[src/rtl/cu_pkg.sv]
// Shared definitions for the LEGv8 multi-cycle control unit: FSM states,
// opcode patterns, ALU function codes, bus/PC encodings and flag positions.
package cu_pkg;

  typedef enum logic [2:0] {
    ST_RST, ST_FETCH, ST_DECODE, ST_EXEC, ST_MEM, ST_BRCH, ST_HALT
  } state_t;

  typedef enum logic [4:0] {
    IN_ILL, IN_ADD, IN_SUB, IN_AND, IN_ORR, IN_ADDS, IN_SUBS,
    IN_ADDI, IN_SUBI, IN_ANDI, IN_ORRI, IN_LDUR, IN_STUR,
    IN_B, IN_CBZ, IN_CBNZ, IN_BCOND
  } instr_t;

  localparam logic [4:0] XZR        = 5'd31;
  localparam logic [1:0] FETCH_SIZE = 2'b10;
  localparam logic [1:0] SIZE_DWORD = 2'b11;

  localparam logic [10:0] OP_ADD   = 11'b10001011000;
  localparam logic [10:0] OP_SUB   = 11'b11001011000;
  localparam logic [10:0] OP_AND   = 11'b10001010000;
  localparam logic [10:0] OP_ORR   = 11'b10101010000;
  localparam logic [10:0] OP_ADDS  = 11'b10101011000;
  localparam logic [10:0] OP_SUBS  = 11'b11101011000;
  localparam logic [10:0] OP_LDUR  = 11'b11111000010;
  localparam logic [10:0] OP_STUR  = 11'b11111000000;
  localparam logic [9:0]  OP_ADDI  = 10'b1001000100;
  localparam logic [9:0]  OP_SUBI  = 10'b1101000100;
  localparam logic [9:0]  OP_ANDI  = 10'b1001001000;
  localparam logic [9:0]  OP_ORRI  = 10'b1011001000;
  localparam logic [5:0]  OP_B     = 6'b000101;
  localparam logic [7:0]  OP_CBZ   = 8'b10110100;
  localparam logic [7:0]  OP_CBNZ  = 8'b10110101;
  localparam logic [7:0]  OP_BCOND = 8'b01010100;

  localparam logic [4:0] FS_AND = 5'b00000;
  localparam logic [4:0] FS_ADD = 5'b01000;
  localparam logic [4:0] FS_SUB = 5'b01001;
  localparam logic [4:0] FS_ORR = 5'b01100;

  localparam logic [1:0] PC_HOLD = 2'b00;
  localparam logic [1:0] PC_INC  = 2'b01;
  localparam logic [1:0] PC_REL  = 2'b10;
  localparam logic [1:0] PC_BUS  = 2'b11;

  localparam logic [1:0] DBUS_ALU  = 2'b00;
  localparam logic [1:0] DBUS_REGB = 2'b01;
  localparam logic [1:0] DBUS_PC   = 2'b10;
  localparam logic [1:0] DBUS_RAM  = 2'b11;

  localparam int unsigned FLAG_N = 3;
  localparam int unsigned FLAG_Z = 2;
  localparam int unsigned FLAG_C = 1;
  localparam int unsigned FLAG_V = 0;

  // Classify an instruction word; B.cond is always recognised here and the
  // top decides whether it is legal in the current build.
  function automatic instr_t decode_instr(input logic [31:0] ir);
    instr_t c;
    c = IN_ILL;
    if      (ir[31:21] == OP_ADD)   c = IN_ADD;
    else if (ir[31:21] == OP_SUB)   c = IN_SUB;
    else if (ir[31:21] == OP_AND)   c = IN_AND;
    else if (ir[31:21] == OP_ORR)   c = IN_ORR;
    else if (ir[31:21] == OP_ADDS)  c = IN_ADDS;
    else if (ir[31:21] == OP_SUBS)  c = IN_SUBS;
    else if (ir[31:21] == OP_LDUR)  c = IN_LDUR;
    else if (ir[31:21] == OP_STUR)  c = IN_STUR;
    else if (ir[31:22] == OP_ADDI)  c = IN_ADDI;
    else if (ir[31:22] == OP_SUBI)  c = IN_SUBI;
    else if (ir[31:22] == OP_ANDI)  c = IN_ANDI;
    else if (ir[31:22] == OP_ORRI)  c = IN_ORRI;
    else if (ir[31:26] == OP_B)     c = IN_B;
    else if (ir[31:24] == OP_CBZ)   c = IN_CBZ;
    else if (ir[31:24] == OP_CBNZ)  c = IN_CBNZ;
    else if (ir[31:24] == OP_BCOND) c = IN_BCOND;
    return c;
  endfunction

  // ALU function for the arithmetic/logic classes.
  function automatic logic [4:0] fs_of(input instr_t c);
    logic [4:0] f;
    case (c)
      IN_ADD, IN_ADDS, IN_ADDI: f = FS_ADD;
      IN_SUB, IN_SUBS, IN_SUBI: f = FS_SUB;
      IN_ORR, IN_ORRI:          f = FS_ORR;
      default:                  f = FS_AND;
    endcase
    return f;
  endfunction

endpackage

[src/rtl/control_unit_fsm_cond_eval.sv]
// B.cond condition evaluator: ARM condition code against {N,Z,C,V}.
module cond_eval (
  input  logic [3:0] cond,
  input  logic [3:0] status,
  output logic       take
);
  import cu_pkg::*;

  logic n, z, c, v;
  assign n = status[FLAG_N];
  assign z = status[FLAG_Z];
  assign c = status[FLAG_C];
  assign v = status[FLAG_V];

  // Condition decode; 1110 (AL) and 1111 both branch unconditionally.
  always_comb begin
    take = 1'b0;
    case (cond)
      4'h0:    take = z;
      4'h1:    take = !z;
      4'h2:    take = c;
      4'h3:    take = !c;
      4'h4:    take = n;
      4'h5:    take = !n;
      4'h6:    take = v;
      4'h7:    take = !v;
      4'h8:    take = c && !z;
      4'h9:    take = !(c && !z);
      4'hA:    take = (n == v);
      4'hB:    take = (n != v);
      4'hC:    take = !z && (n == v);
      4'hD:    take = !(!z && (n == v));
      default: take = 1'b1;
    endcase
  end

endmodule

[src/rtl/control_unit_fsm.sv]
// LEGv8-subset multi-cycle control unit driving dataPath_core.
// Build option: CU_BCOND_EN enables B.cond decode; otherwise B.cond halts.
//
// state  | meaning
// RST    | post-reset idle cycle, all outputs 0
// FETCH  | read instruction word from RAM at PC into IR
// DECODE | classify IR_out, outputs 0
// EXEC   | main execute cycle of every legal instruction
// MEM    | LDUR second cycle: RAM data onto bus, write Rt
// BRCH   | CBZ/CBNZ second cycle: test Z, update PC
// HALT   | illegal opcode seen, wait for reset
module control_unit_fsm (
  input  logic        clock,
  input  logic        reset,
  input  logic [31:0] IR_out,
  input  logic [3:0]  status,
  output logic        w_reg,
  output logic        C0,
  output logic        mem_cs,
  output logic        mem_write_en,
  output logic        IR_load,
  output logic        status_load,
  output logic [31:0] k,
  output logic [4:0]  FS,
  output logic [1:0]  PC_FS,
  output logic [1:0]  size,
  output logic [4:0]  SA,
  output logic [4:0]  SB,
  output logic [4:0]  DA,
  output logic        add_tri_sel,
  output logic [1:0]  data_tri_sel,
  output logic        PC_sel,
  output logic        B_Sel,
  output logic        halt
);
  import cu_pkg::*;

  state_t state, state_nx;
  instr_t instr_raw, instr;
  logic   bcond_take;
  logic   br_take;

  logic [4:0]  rd, rn, rm;
  logic [31:0] imm12_zx, imm9_sx, imm26_br, imm19_br;

  assign rd       = IR_out[4:0];
  assign rn       = IR_out[9:5];
  assign rm       = IR_out[20:16];
  assign imm12_zx = {20'b0, IR_out[21:10]};
  assign imm9_sx  = {{23{IR_out[20]}}, IR_out[20:12]};
  assign imm26_br = {{4{IR_out[25]}}, IR_out[25:0], 2'b00};
  assign imm19_br = {{11{IR_out[23]}}, IR_out[23:5], 2'b00};

  assign instr_raw = decode_instr(IR_out);

`ifdef CU_BCOND_EN
  assign instr = instr_raw;

  cond_eval u_cond_eval (
    .cond   (IR_out[3:0]),
    .status (status),
    .take   (bcond_take)
  );
`else
  assign instr      = (instr_raw == IN_BCOND) ? IN_ILL : instr_raw;
  assign bcond_take = 1'b0;

  logic unused_flags;
  assign unused_flags = ^{status[FLAG_N], status[FLAG_C], status[FLAG_V]};
`endif

  // CBZ branches on Z set, CBNZ on Z clear; flags were rewritten in EXEC.
  assign br_take = (instr == IN_CBZ) ? status[FLAG_Z] : !status[FLAG_Z];

  // State register; reset forces RST immediately.
  always_ff @(posedge clock or negedge reset) begin
    if (!reset) state <= ST_RST;
    else        state <= state_nx;
  end

  // Next-state selection.
  always_comb begin
    state_nx = state;
    case (state)
      ST_RST:    state_nx = ST_FETCH;
      ST_FETCH:  state_nx = ST_DECODE;
      ST_DECODE: state_nx = (instr == IN_ILL) ? ST_HALT : ST_EXEC;
      ST_EXEC: begin
        case (instr)
          IN_LDUR:         state_nx = ST_MEM;
          IN_CBZ, IN_CBNZ: state_nx = ST_BRCH;
          default:         state_nx = ST_FETCH;
        endcase
      end
      ST_MEM:    state_nx = ST_FETCH;
      ST_BRCH:   state_nx = ST_FETCH;
      ST_HALT:   state_nx = ST_HALT;
      default:   state_nx = ST_RST;
    endcase
  end

  // Control word generation from state and instruction fields.
  always_comb begin
    w_reg        = 1'b0;
    C0           = 1'b0;
    mem_cs       = 1'b0;
    mem_write_en = 1'b0;
    IR_load      = 1'b0;
    status_load  = 1'b0;
    k            = 32'd0;
    FS           = FS_AND;
    PC_FS        = PC_HOLD;
    size         = 2'b00;
    SA           = 5'd0;
    SB           = 5'd0;
    DA           = 5'd0;
    add_tri_sel  = 1'b0;
    data_tri_sel = DBUS_ALU;
    PC_sel       = 1'b0;
    B_Sel        = 1'b0;
    halt         = 1'b0;
    case (state)
      ST_FETCH: begin
        mem_cs       = 1'b1;
        add_tri_sel  = 1'b1;
        data_tri_sel = DBUS_RAM;
        size         = FETCH_SIZE;
        IR_load      = 1'b1;
      end
      ST_EXEC: begin
        case (instr)
          IN_ADD, IN_SUB, IN_AND, IN_ORR, IN_ADDS, IN_SUBS: begin
            SA          = rn;
            SB          = rm;
            DA          = rd;
            FS          = fs_of(instr);
            C0          = (instr == IN_SUB) || (instr == IN_SUBS);
            status_load = (instr == IN_ADDS) || (instr == IN_SUBS);
            w_reg       = 1'b1;
            PC_FS       = PC_INC;
          end
          IN_ADDI, IN_SUBI, IN_ANDI, IN_ORRI: begin
            SA    = rn;
            DA    = rd;
            k     = imm12_zx;
            B_Sel = 1'b1;
            FS    = fs_of(instr);
            C0    = (instr == IN_SUBI);
            w_reg = 1'b1;
            PC_FS = PC_INC;
          end
          IN_LDUR: begin
            SA     = rn;
            k      = imm9_sx;
            B_Sel  = 1'b1;
            FS     = FS_ADD;
            mem_cs = 1'b1;
            size   = SIZE_DWORD;
          end
          IN_STUR: begin
            SA           = rn;
            SB           = rd;
            k            = imm9_sx;
            B_Sel        = 1'b1;
            FS           = FS_ADD;
            mem_cs       = 1'b1;
            mem_write_en = 1'b1;
            size         = SIZE_DWORD;
            data_tri_sel = DBUS_REGB;
            PC_FS        = PC_INC;
          end
          IN_B: begin
            k     = imm26_br;
            PC_FS = PC_REL;
          end
          IN_CBZ, IN_CBNZ: begin
            SA          = rd;
            SB          = XZR;
            FS          = FS_ORR;
            status_load = 1'b1;
          end
          IN_BCOND: begin
            k     = imm19_br;
            PC_FS = bcond_take ? PC_REL : PC_INC;
          end
          default: ;
        endcase
      end
      ST_MEM: begin
        SA           = rn;
        DA           = rd;
        k            = imm9_sx;
        B_Sel        = 1'b1;
        FS           = FS_ADD;
        mem_cs       = 1'b1;
        size         = SIZE_DWORD;
        data_tri_sel = DBUS_RAM;
        w_reg        = 1'b1;
        PC_FS        = PC_INC;
      end
      ST_BRCH: begin
        k     = imm19_br;
        PC_FS = br_take ? PC_REL : PC_INC;
      end
      ST_HALT: halt = 1'b1;
      default: ;
    endcase
  end

endmodule

[config.mk]
export PLATFORM = ihp-sg13g2
export DESIGN_NAME = control_unit_fsm
export DESIGN_NICKNAME = d
export VERILOG_FILES = /design/src/rtl/cu_pkg.sv /design/src/rtl/control_unit_fsm_cond_eval.sv /design/src/rtl/control_unit_fsm.sv
export SDC_FILE = /design/constraint.sdc
export NUM_CORES = 1
export LEC_CHECK = 0
export BUFFER_PORTS_ARGS = -buffer_cell sg13g2_buf_2
export CAP_MARGIN = 20
export CORE_MARGIN = 22
export CORE_UTILIZATION = 46
export CTS_CLUSTER_SIZE = 4
export DETAILED_ROUTE_END_ITERATION = 16
export PLACE_DENSITY = 0.91
export RECOVER_POWER = 50
export SLEW_MARGIN = 15
export SYNTH_ARGS = -nofsm -noshare
export SYNTH_HDL_FRONTEND = slang
export SYNTH_HIERARCHICAL = 1
export SYNTH_SLANG_ARGS = --single-unit
[constraint.sdc]
create_clock -name clock -period 1.5 [get_ports clock]
set_input_delay 0.075 -clock clock [delete_from_list [all_inputs] [get_ports clock]]
set_output_delay 0.075 -clock clock [all_outputs]
set_load 0.005 [all_outputs]
=== Word level (Yosys, flattened, before mapping) ===
Memory sizes are Yosys's and may differ from the RTL's.
Index checks and enable logic that the tools add are counted.
Widths: inputs -> output; s select.

* Register bits after elaboration: 3
* Bits in read-only memories: 96
* Bits of input ports: 38
* Logic and storage cells: 111
* Memories: 2

* Equality and inequality tests: 39
* Multiplexer cells: 54
* Reduce and logical (&&, ||, !) cells: 15

{| class="wikitable"
|+ Memory list
! name !! words !! bits a word !! rd ports !! clocked after memory_dff !! wr ports !! RTL line !! source
|-
| (no name shown) || 16 || 3 || 1 || 0 || 0 || cu_pkg.sv:83 || <nowiki>case (c)</nowiki>
|-
| (no name shown) || 16 || 3 || 1 || 0 || 0 || cu_pkg.sv:83 ||
|}

{| class="wikitable"
|+ Operator list
! kind !! number
|-
| $pmux 32 s4 || 1
|-
| $mux 5 || 21
|-
| $pmux 32 s3 || 1
|-
| $eq 11x11->1 const B || 8
|-
| $eq 10x10->1 const B || 4
|-
| $eq 5x4->1 const B || 8
|-
| $pmux 5 s2 || 4
|-
| $reduce_or 12->1 || 2
|-
| $eq 5x3->1 const B || 4
|-
| $pmux 5 s4 || 1
|-
| $eq 8x8->1 const B || 2
|-
| $pmux 3 s5 || 1
|-
| $pmux 5 s3 || 1
|-
| $pmux 2 s3 || 2
|-
| $reduce_or 6->1 || 2
|-
| $mux 1 || 11
|-
| $eq 5x2->1 const B || 2
|-
| $eq 5x5->1 const B || 2
|-
| $pmux 1 s2 || 5
|-
| $reduce_or 10->1 || 1
|-
| $eq 3x3->1 const B || 3
|-
| $eq 8x7->1 const B || 1
|-
| $pmux 2 s2 || 2
|-
| $eq 3x2->1 const B || 2
|-
| 13 further kinds || 17
|}

=== Depth between registers and ports, before layout ===
Gate-level depths: netlist of run 1.

* Depth after elaboration: 23
* Mapped depth: 8
* Mapped depth without buffers: 6

=== Worst setup path before layout of run 1 ===
No wires, ideal clock.

* Path type: register to output
* Start: register state[0]
* End: output k[28]
* Arrival time: 1.072 ns
* Data required time: 1.425 ns
* Slack: 0.353 ns
* Stages on the path, launching flop included: 9
* Path through: dfrbpq_1 buf_2 nand2b_2 nor2_2 and3_1 buf_4 buf_2 a21o_1 buf_1

* Cells in the longest elaborated chain, start to end: 2

{| class="wikitable"
|+ Ends and longest elaborated chain
! element !! RTL line !! source
|-
| start: declaration || control_unit_fsm.sv:38 || <nowiki>state_t state, state_nx;</nowiki>
|-
| start signal: assignment || control_unit_fsm.sv:78 || <nowiki>else state <= state_nx;</nowiki>
|-
| $eq 3x3->1 or $eq 3x2->1 (tied branches) || control_unit_fsm.sv:122 || <nowiki>case (state)</nowiki>
|-
| $pmux 32 s3 * || control_unit_fsm.sv:122 ||
|-
| end: declaration || control_unit_fsm.sv:23 || <nowiki>output logic [31:0] k,</nowiki>
|}

Every way passes the cells marked *; elsewhere a longest branch is shown, timed or not.

=== Worst setup path in the final report of run 1 ===
* Start: register state[2]
* End: output k[6]

The elaborated chain is that of the path after synthesis.

==> key figures, run 1 <==
Run status
  • Status: completed

STA
  • Shortest period the worst path allows: 1.43 ns
  • Slew headroom: 0.848
  • Final clock period utilization by the worst path: 0.950
  • Final hold violations: 0
  • Final setup violation count: 0
  • Final slew viol count: 0
  • Max-fanout violation count: 0
  • Worst-Margin Slew: 0.382 ns
  • Final Skew: 0.000270 ns
  • FMAX: 701 MHz
  • Min Hold Slack: 0.137 ns

Power
  • Power density over cell area: 330 mW/mm2
  • Worst vdd ir: 2.78 mV
  • Pwr Total: 1.08 mW
  • Static Leak: 114 nW

Global routing
  • GRT Metal4 Usage: 0.00174
  • Initial antenna violation count: 0
  • First-pass GRT wire length: 13.6 mm
  • Largest net degree at the start of global routing: 9
  • Busiest layer in global routing: Metal2
  • All-layer global routing usage: 0.0881
  • Metal3 GRT Util: 0.128
  • Metal2 Use GR: 0.238
  • Vias in the first global route: 1992
  • Grt ovf: 0

Layout
  • # diodes: 0
  • Area grow syn2layout: 37.0%
  • Ratio of cells with drive above 1 in the final layout: 0.317
  • Largest register FFs: 3
  • Design area: 0.00329 mm2
  • # nets final: 383
  • FILL cells: 302
  • Largest Register: state
  • Largest regs: state (3)
  • Fin cells: 344

Placement
  • DP Wirelength: 7.65 mm
  • Port-buffer cells: 99
  • Placed cells: 340
  • Post-Place Cell Area: 0.00324 mm2
  • Routability cong.: 0.570

Critical path
  • CP Data Arrival Time: 1.35 ns
  • R2R cell count: 4
  • CP Data Required Time: 1.42 ns
  • Crit Path Max Fanout: 8
  • CP max stage cell: dfrbpq_1
  • CP Cell Sequence: nand2b_2 > nor2_2 > and3_1 > buf_1 > a22oi_1 > nand3_1 > buf_2
  • Startpoint Class: register
  • Crit end category: output pin
  • Slowest Stage Delay on Critical Path: 0.21 ns
  • Worst Setup Path Type: register to output pin

Route
  • ANT nets after route: 0
  • Vias post-DR: 2082
  • Pre-antenna DRT Iters: 4
  • DRT iter0 DRCs: 175
  • Drt via density: 6.05
  • Post-Route WL: 8.96 mm
  • DRC: 0
  • Routed wire per std cell: 26.0 um

Floorplan
  • Die Area: 0.0135 mm2
  • Die W: 116 um
  • Die Ht: 116 um
  • Tapcell Cnt: 0
  • Num ports: 106
  • Initial cell density of the core: 0.490
  • Core Rows: 18
  • Core Footprint: 0.00490 mm2

Logic synthesis
  • Mean Syn Cell Area: 9.95 um2
  • Post-synthesis xor/xnor area fraction: 0.00605
  • Syn Inst Count: 241
  • Mapped cell area: 0.00240 mm2
  • Post-synthesis mux area share: 0
  • Post-synth top cells: 39 x nand2_1, 20 x a22oi_1, 19 x o21ai_1
  • Yosys warnings: 3
  • Sequential area share after synthesis: 0.0613
  • Count leader, synth: nand2_1
  • Complex-gate fraction of the synthesized area: 0.305
  • Yosys cell types: 33
  • Synth area leader: nand2_1
  • Simple-gate share of the synthesized area: 0.505
  • Largest family of logic cells by synthesized area: simple AND/OR/NAND/NOR gates
  • Post-synth top flop: dfrbpq_1
  • Area share of the leading cell type in the synthesized netlist: 0.118
  • Synth top area cells: nand2_1 12%, a22oi_1 9.0%, o21ai_1 7.2%, dfrbpq_1 6.1%, a21o_1 5.8%
  • FF+latch count, synth: 3

CTS
  • Clk sink count: 3
  • Clock Root Buffer: buf_4
  • CTS tree: done
  • Total CTS buffers: 3
  • CTS clk-pin slew, worst paths: 0.03 ns
  • Post-CTS Setup Inserts: 0
  • Hold-fix buffers, CTS: 0
  • H-tree levels: 1
  • Max clock buf depth: 2
  • Skew-Pair Late Insertion Delay: 0.15 ns

Hold path
  • Type of the worst min-delay path: primary input to asynchronous set/reset pin

Job
  • Total of max-cap violations: 0
routing by layer:
layer / wire, um / vias to the layer above
Metal4: 452 / 0
Metal1: - / 1050
Metal2: 4770 / 958
Metal3: 3730 / 74
Metal5: 0 / -
layout by cell type (no fill, tap or decap):
| cell type | n |
|---|---|
| nand2_2 | 2 |
| a21oi_1 | 11 |
| nor3_1 | 5 |
| nand3b_1 | 3 |
| nor2b_1 | 10 |
| buf_2 | 94 |
| and2_1 | 4 |
| or2_2 | 1 |
| nor4_1 | 8 |
| nand2b_2 | 2 |
| tielo | 3 |
| and4_1 | 2 |
| nand2b_1 | 11 |
| a221oi_1 | 6 |
| inv_1 | 13 |
| nand4_1 | 2 |
| nor2_1 | 16 |
| a22oi_1 | 20 |
| or2_1 | 4 |
| xnor2_1 | 1 |
| buf_1 | 26 |
| nor4_2 | 2 |
| buf_4 | 3 |
| nand2_1 | 39 |
| a21oi_2 | 1 |
| a21o_1 | 11 |
| nand3_1 | 13 |
| o21ai_1 | 19 |
| or4_1 | 1 |
| nor2_2 | 4 |
| dfrbpq_1 | 3 |
| and3_1 | 4 |
kinds of logic after synthesis:
logic type      Yosys count
simple gates            133
compound gates           68
flops                     3
other cells               1
xor+xnor                  1
buf+inv                  35
worst max-delay path, delay by kind of cell, from the launching register on:
| kind | cells | cell delay, ns |
|---|---|---|
| and+or+nand+nor | 4 | 0.57 |
| AOI/OAI and AO/OA | 1 | 0.12 |
| buffers and inverters | 2 | 0.29 |
| DFF | 1 | 0.21 |
final timing paths:
check / start / end / slack [ns]
setup reg to reg: state[2] / state[2] / 0.70
max in group asynchronous: reset / state[1] / 1.34
setup / recovery: state[2] / k[6] / 0.07
hold reg to reg: state[0] / state[1] / 0.36
min in group clock: state[0] / state[1] / 0.36
hold / removal: reset / state[0] / 0.14
metrics by stage:
step / TNS, ns / utilization / setup WS (ns)
floorplan: 0 / - / 0.353
global placement: 0 / 0.662 / 0.280
detailed placement: 0 / 0.662 / 0.220
CTS: 0 / 0.672 / 0.0813
global route: -0.00387 / 0.671 / -0.00387
finish: 0 / 0.671 / 0.0743
power by group:
part	total (mW)	internal, mW	switching (mW)
registers	0.190	0.162	0.0287
clock network	0.102	0.0745	0.0270
logic	0.792	0.365	0.428
final cells by class:
| cell class | instances | area [um2] | area share |
|---|---|---|---|
| Clock buffer | 3 | 43.5 | 0.0133 |
| Clock inverter | 1 | 5.44 | 0.00166 |
| Inverter | 12 | 65.3 | 0.0199 |
| Multi-Input combinational cell | 202 | 1960 | 0.597 |
| Sequential cell | 3 | 147 | 0.0447 |
| Tie cell | 3 | 21.8 | 0.00663 |
| Timing Repair Buffer | 120 | 1040 | 0.317 |
timing repair:
item	in CTS	in global routing
endpoints found under the hold margin	0	0
setup endpoints to repair	0	4
resized for setup	0	2
(Power assumes the default switching activity.)
==> run 2, diff against run 1 <==
--- a/config.mk
+++ b/config.mk
@@ -5,6 +5,7 @@
 export SDC_FILE = /design/constraint.sdc
 export NUM_CORES = 1
 export LEC_CHECK = 0
+export ABC_AREA = 1
 export BUFFER_PORTS_ARGS = -buffer_cell sg13g2_buf_2
 export CAP_MARGIN = 20
 export CORE_MARGIN = 22
==> run 2 against run 1 <==
Against the previous run: non-clock buffer count decreased by 2; clock skew increased by 0.0013 ns; clock power about the same; sequential share of layout area decreased by 0.10 points; utilization increased by 1.6 points; worst hold slack got worse by 0.0083 ns; cell area increased by 2.3%; first-iteration DRC count decreased by 4.0%; total power decreased by 0.69%; critical endpoint is now SA[2].
==> key figures, run 2 <==
Critical path
  • CP max stage cell: nand3_1
  • Worst Setup Path Type: primary input to output pin
  • CP Cell Sequence: buf_2 > inv_1 > nand2_1 > nor2_1 > nand3_1 > nand3_1 > or2_1 > nand2b_1 > a22oi_1 > o21ai_1 > buf_2
  • Startpoint Class: primary input
  • Crit Path Max Fanout: 5 (-3)
  • Slowest Stage Delay on Critical Path: 0.16 ns (-0.05 ns)
  • Crit end category: output pin
  • Critical path's top delay family: simple AND/OR/NAND/NOR gates
  • CP Data Arrival Time: 1.30 ns (-0.05 ns)
  • CP Data Required Time: 1.42 ns (about the same)
  • Worst Path Buf+Inv: 3 (+1)

Logic synthesis
  • Count leader, synth: nand2_1
  • Post-synth top flop: dfrbpq_1
  • Synth area leader: nand2_1
  • Synth top area cells: nand2_1 20%, nor2_1 13%, o21ai_1 12%, inv_1 8.9%, nand3_1 8.7%
  • Sequential area share after synthesis: 0.0613 (about the same)
  • Post-synth top cells: 66 x nand2_1, 43 x nor2_1, 39 x inv_1
  • Mapped cell area: 0.00240 mm2 (about the same)
  • Mean Syn Cell Area: 8.62 um2 (-13%)
  • Syn Inst Count: 278 (+15%)
  • FF+latch count, synth: 3 (unchanged)
  • Yosys warnings: 3 (unchanged)
  • Yosys cell types: 26 (-21%)
  • Area share of the leading cell type in the synthesized netlist: 0.200 (+0.0818)

Global routing
  • First-pass GRT wire length: 13.6 mm (+0.11%)
  • Initial antenna violation count: 0 (unchanged)
  • Largest net degree at the start of global routing: 9 (unchanged)
  • Grt ovf: 0 (unchanged)
  • All-layer global routing usage: 0.0868 (-0.00135)
  • Vias in the first global route: 2073 (+4.1%)

Floorplan
  • Die Area: 0.0135 mm2 (about the same)
  • Die Ht: 116 um (about the same)
  • Die W: 116 um (about the same)
  • Core Rows: 18 (unchanged)
  • Initial cell density of the core: 0.489 (about the same)
  • Tapcell Cnt: 0 (unchanged)
  • Num ports: 106 (unchanged)
  • Core Footprint: 0.00490 mm2 (unchanged)

STA
  • Final slew viol count: 0 (unchanged)
  • Shortest period the worst path allows: 1.37 ns (-0.0522 ns)
  • Worst-Margin Slew: 0.243 ns (-0.139 ns)
  • Final setup violation count: 0 (unchanged)
  • Slew headroom: 0.903 (+0.0554)
  • FMAX: 728 MHz (+3.8%)
  • Final hold violations: 0 (unchanged)
  • Setup TNS: 0 ns (unchanged)
  • Final Skew: 0.00152 ns (+0.00125 ns)
  • Max-fanout violation count: 0 (unchanged)
  • Final clock period utilization by the worst path: 0.916 (-0.0348)

Power
  • Static Leak: 117 nW (+2.3%)
  • Pwr Total: 1.08 mW (-0.69%)
  • Power density over cell area: 320 mW/mm2 (-2.9%)
  • Worst vdd ir: 8.31 mV (+200%)

Route
  • Vias post-DR: 2180 (+4.7%)
  • Pre-antenna DRT Iters: 4 (unchanged)
  • ANT nets after route: 0 (unchanged)
  • DRC: 0 (unchanged)
  • Routed wire per std cell: 22.8 um (-12%)
  • DRT iter0 DRCs: 168 (-4.0%)
  • Post-Route WL: 8.85 mm (-1.2%)
  • Drt via density: 5.62 (-7.2%)

Layout
  • Commonest non-fill, non-tap cells in the layout: 82 x buf_2, 66 x nand2_1, 43 x nor2_1
  • Largest Register: state
  • Most common cell after layout, fill and taps aside: buf_2
  • # diodes: 0 (unchanged)
  • Multi-input logic area: 0.00191 mm2 (-2.9%)
  • Largest regs: state (3)
  • FILL cells: 274 (-9.3%)
  • Util after Layout: 0.686 (+0.0156)
  • Ratio of cells with drive above 1 in the final layout: 0.258 (-0.0591)
  • Register Area: 147 um2 (unchanged)
  • Largest register FFs: 3 (unchanged)
  • # nets final: 427 (+11%)
  • Fin cells: 388 (+13%)
  • Area grow syn2layout: 40.3%

CTS
  • Clk sink count: 3 (unchanged)
  • Max clock buf depth: 2 (unchanged)
  • CTS clk-pin slew, worst paths: 0.03 ns (about the same)
  • Total CTS buffers: 3 (unchanged)
  • H-tree levels: 1 (unchanged)
  • Hold-fix buffers, CTS: 0 (unchanged)
  • Skew-Pair Late Insertion Delay: 0.15 ns (about the same)
  • CTS tree: done
  • Clock Root Buffer: buf_4

Run status
  • Status: completed

Placement
  • Port-buffer cells: 99 (unchanged)
  • DP Wirelength: 7.70 mm (+0.67%)
  • Routability cong.: 0.626 (+9.8%)
  • Placed cells: 381 (+12%)

Job
  • Total of max-cap violations: 0 (unchanged)

Hold path
  • Type of the worst min-delay path: primary input to asynchronous set/reset pin
## run 2: cell count changes in the layout (fill, tap and decap cells not counted), sizes merged, moves of 4 or more
cell and change:
and3 -4, nor2 +31, inv +30, a22oi -15, o21ai +12, nand2 +26
a221oi +8, nand2b -12, nor4 -10, a21oi -4, nor2b -5, nand3 +10
a21o -10
## run 2: path summary, 6_finish.rpt
kind | endpoint | start | slack [ns] | depth (start not counted)
worst max register to register | state[2] | state[0] | 0.56 | 6
worst min register to register | state[0] | state[1] | 0.38 | 3
max in group asynchronous | state[2] | reset | 1.35 | 1
worst max-delay path | SA[2] | IR_out[22] | 0.13 | 11
min in group clock | state[0] | IR_out[22] | 0.24 | 4
worst min-delay path | state[1] | reset | 0.13 | 1
## run 2: metal layers
layer   part of all wire  track usage  wire, um  vias to the layer above
Metal1                 -            -         -                     1124
Metal2              0.48        0.223      4270                      969
Metal3              0.47        0.136      4170                       87
Metal4             0.047            0       414                        0
Metal5                 0            0         0                        -
## run 2: logic make-up (layout without fill, tap and decap cells)
family	after synthesis	in the layout	synth area share
AO/OA/AOI/OAI	59	59	0.263
buffers and inverters	56	164	0.141
flip-flops	3	3	0.0613
other	1	3	0.00303
AND/OR/NAND/NOR	159	159	0.532
## run 2: metrics by stage
step                area (um2)  hold slack (ns)  setup slack (ns)
floorplan                 2410            0.172             0.216
global placement          3320            0.257             0.189
detailed placement        3320            0.259             0.161
CTS                       3370            0.101             0.110
global route              3360            0.142          -0.00212
finish                    3360            0.129             0.127
## run 2: final cells by class
cell class | count | area share
inverter | 42 | 0.0696
multi-input combinational | 218 | 0.567
timing repair buffer | 118 | 0.299
sequential | 3 | 0.0437
clock inverter | 1 | 0.00162
tie | 3 | 0.00648
clock buffer | 3 | 0.0130
## run 2: what timing repair did
| item | 4_1_cts | 5_1_grt |
|---|---|---|
| setup endpoints to repair | 0 | 11 |
| setup buffers | 0 | 3 |
| resized for setup | 0 | 2 |
## run 2: where the power goes
group | switching [mW] | internal (mW) | total (mW)
clock | 0.0289 | 0.0745 | 0.103
sequential | 0.0215 | 0.165 | 0.186
combinational | 0.459 | 0.328 | 0.787
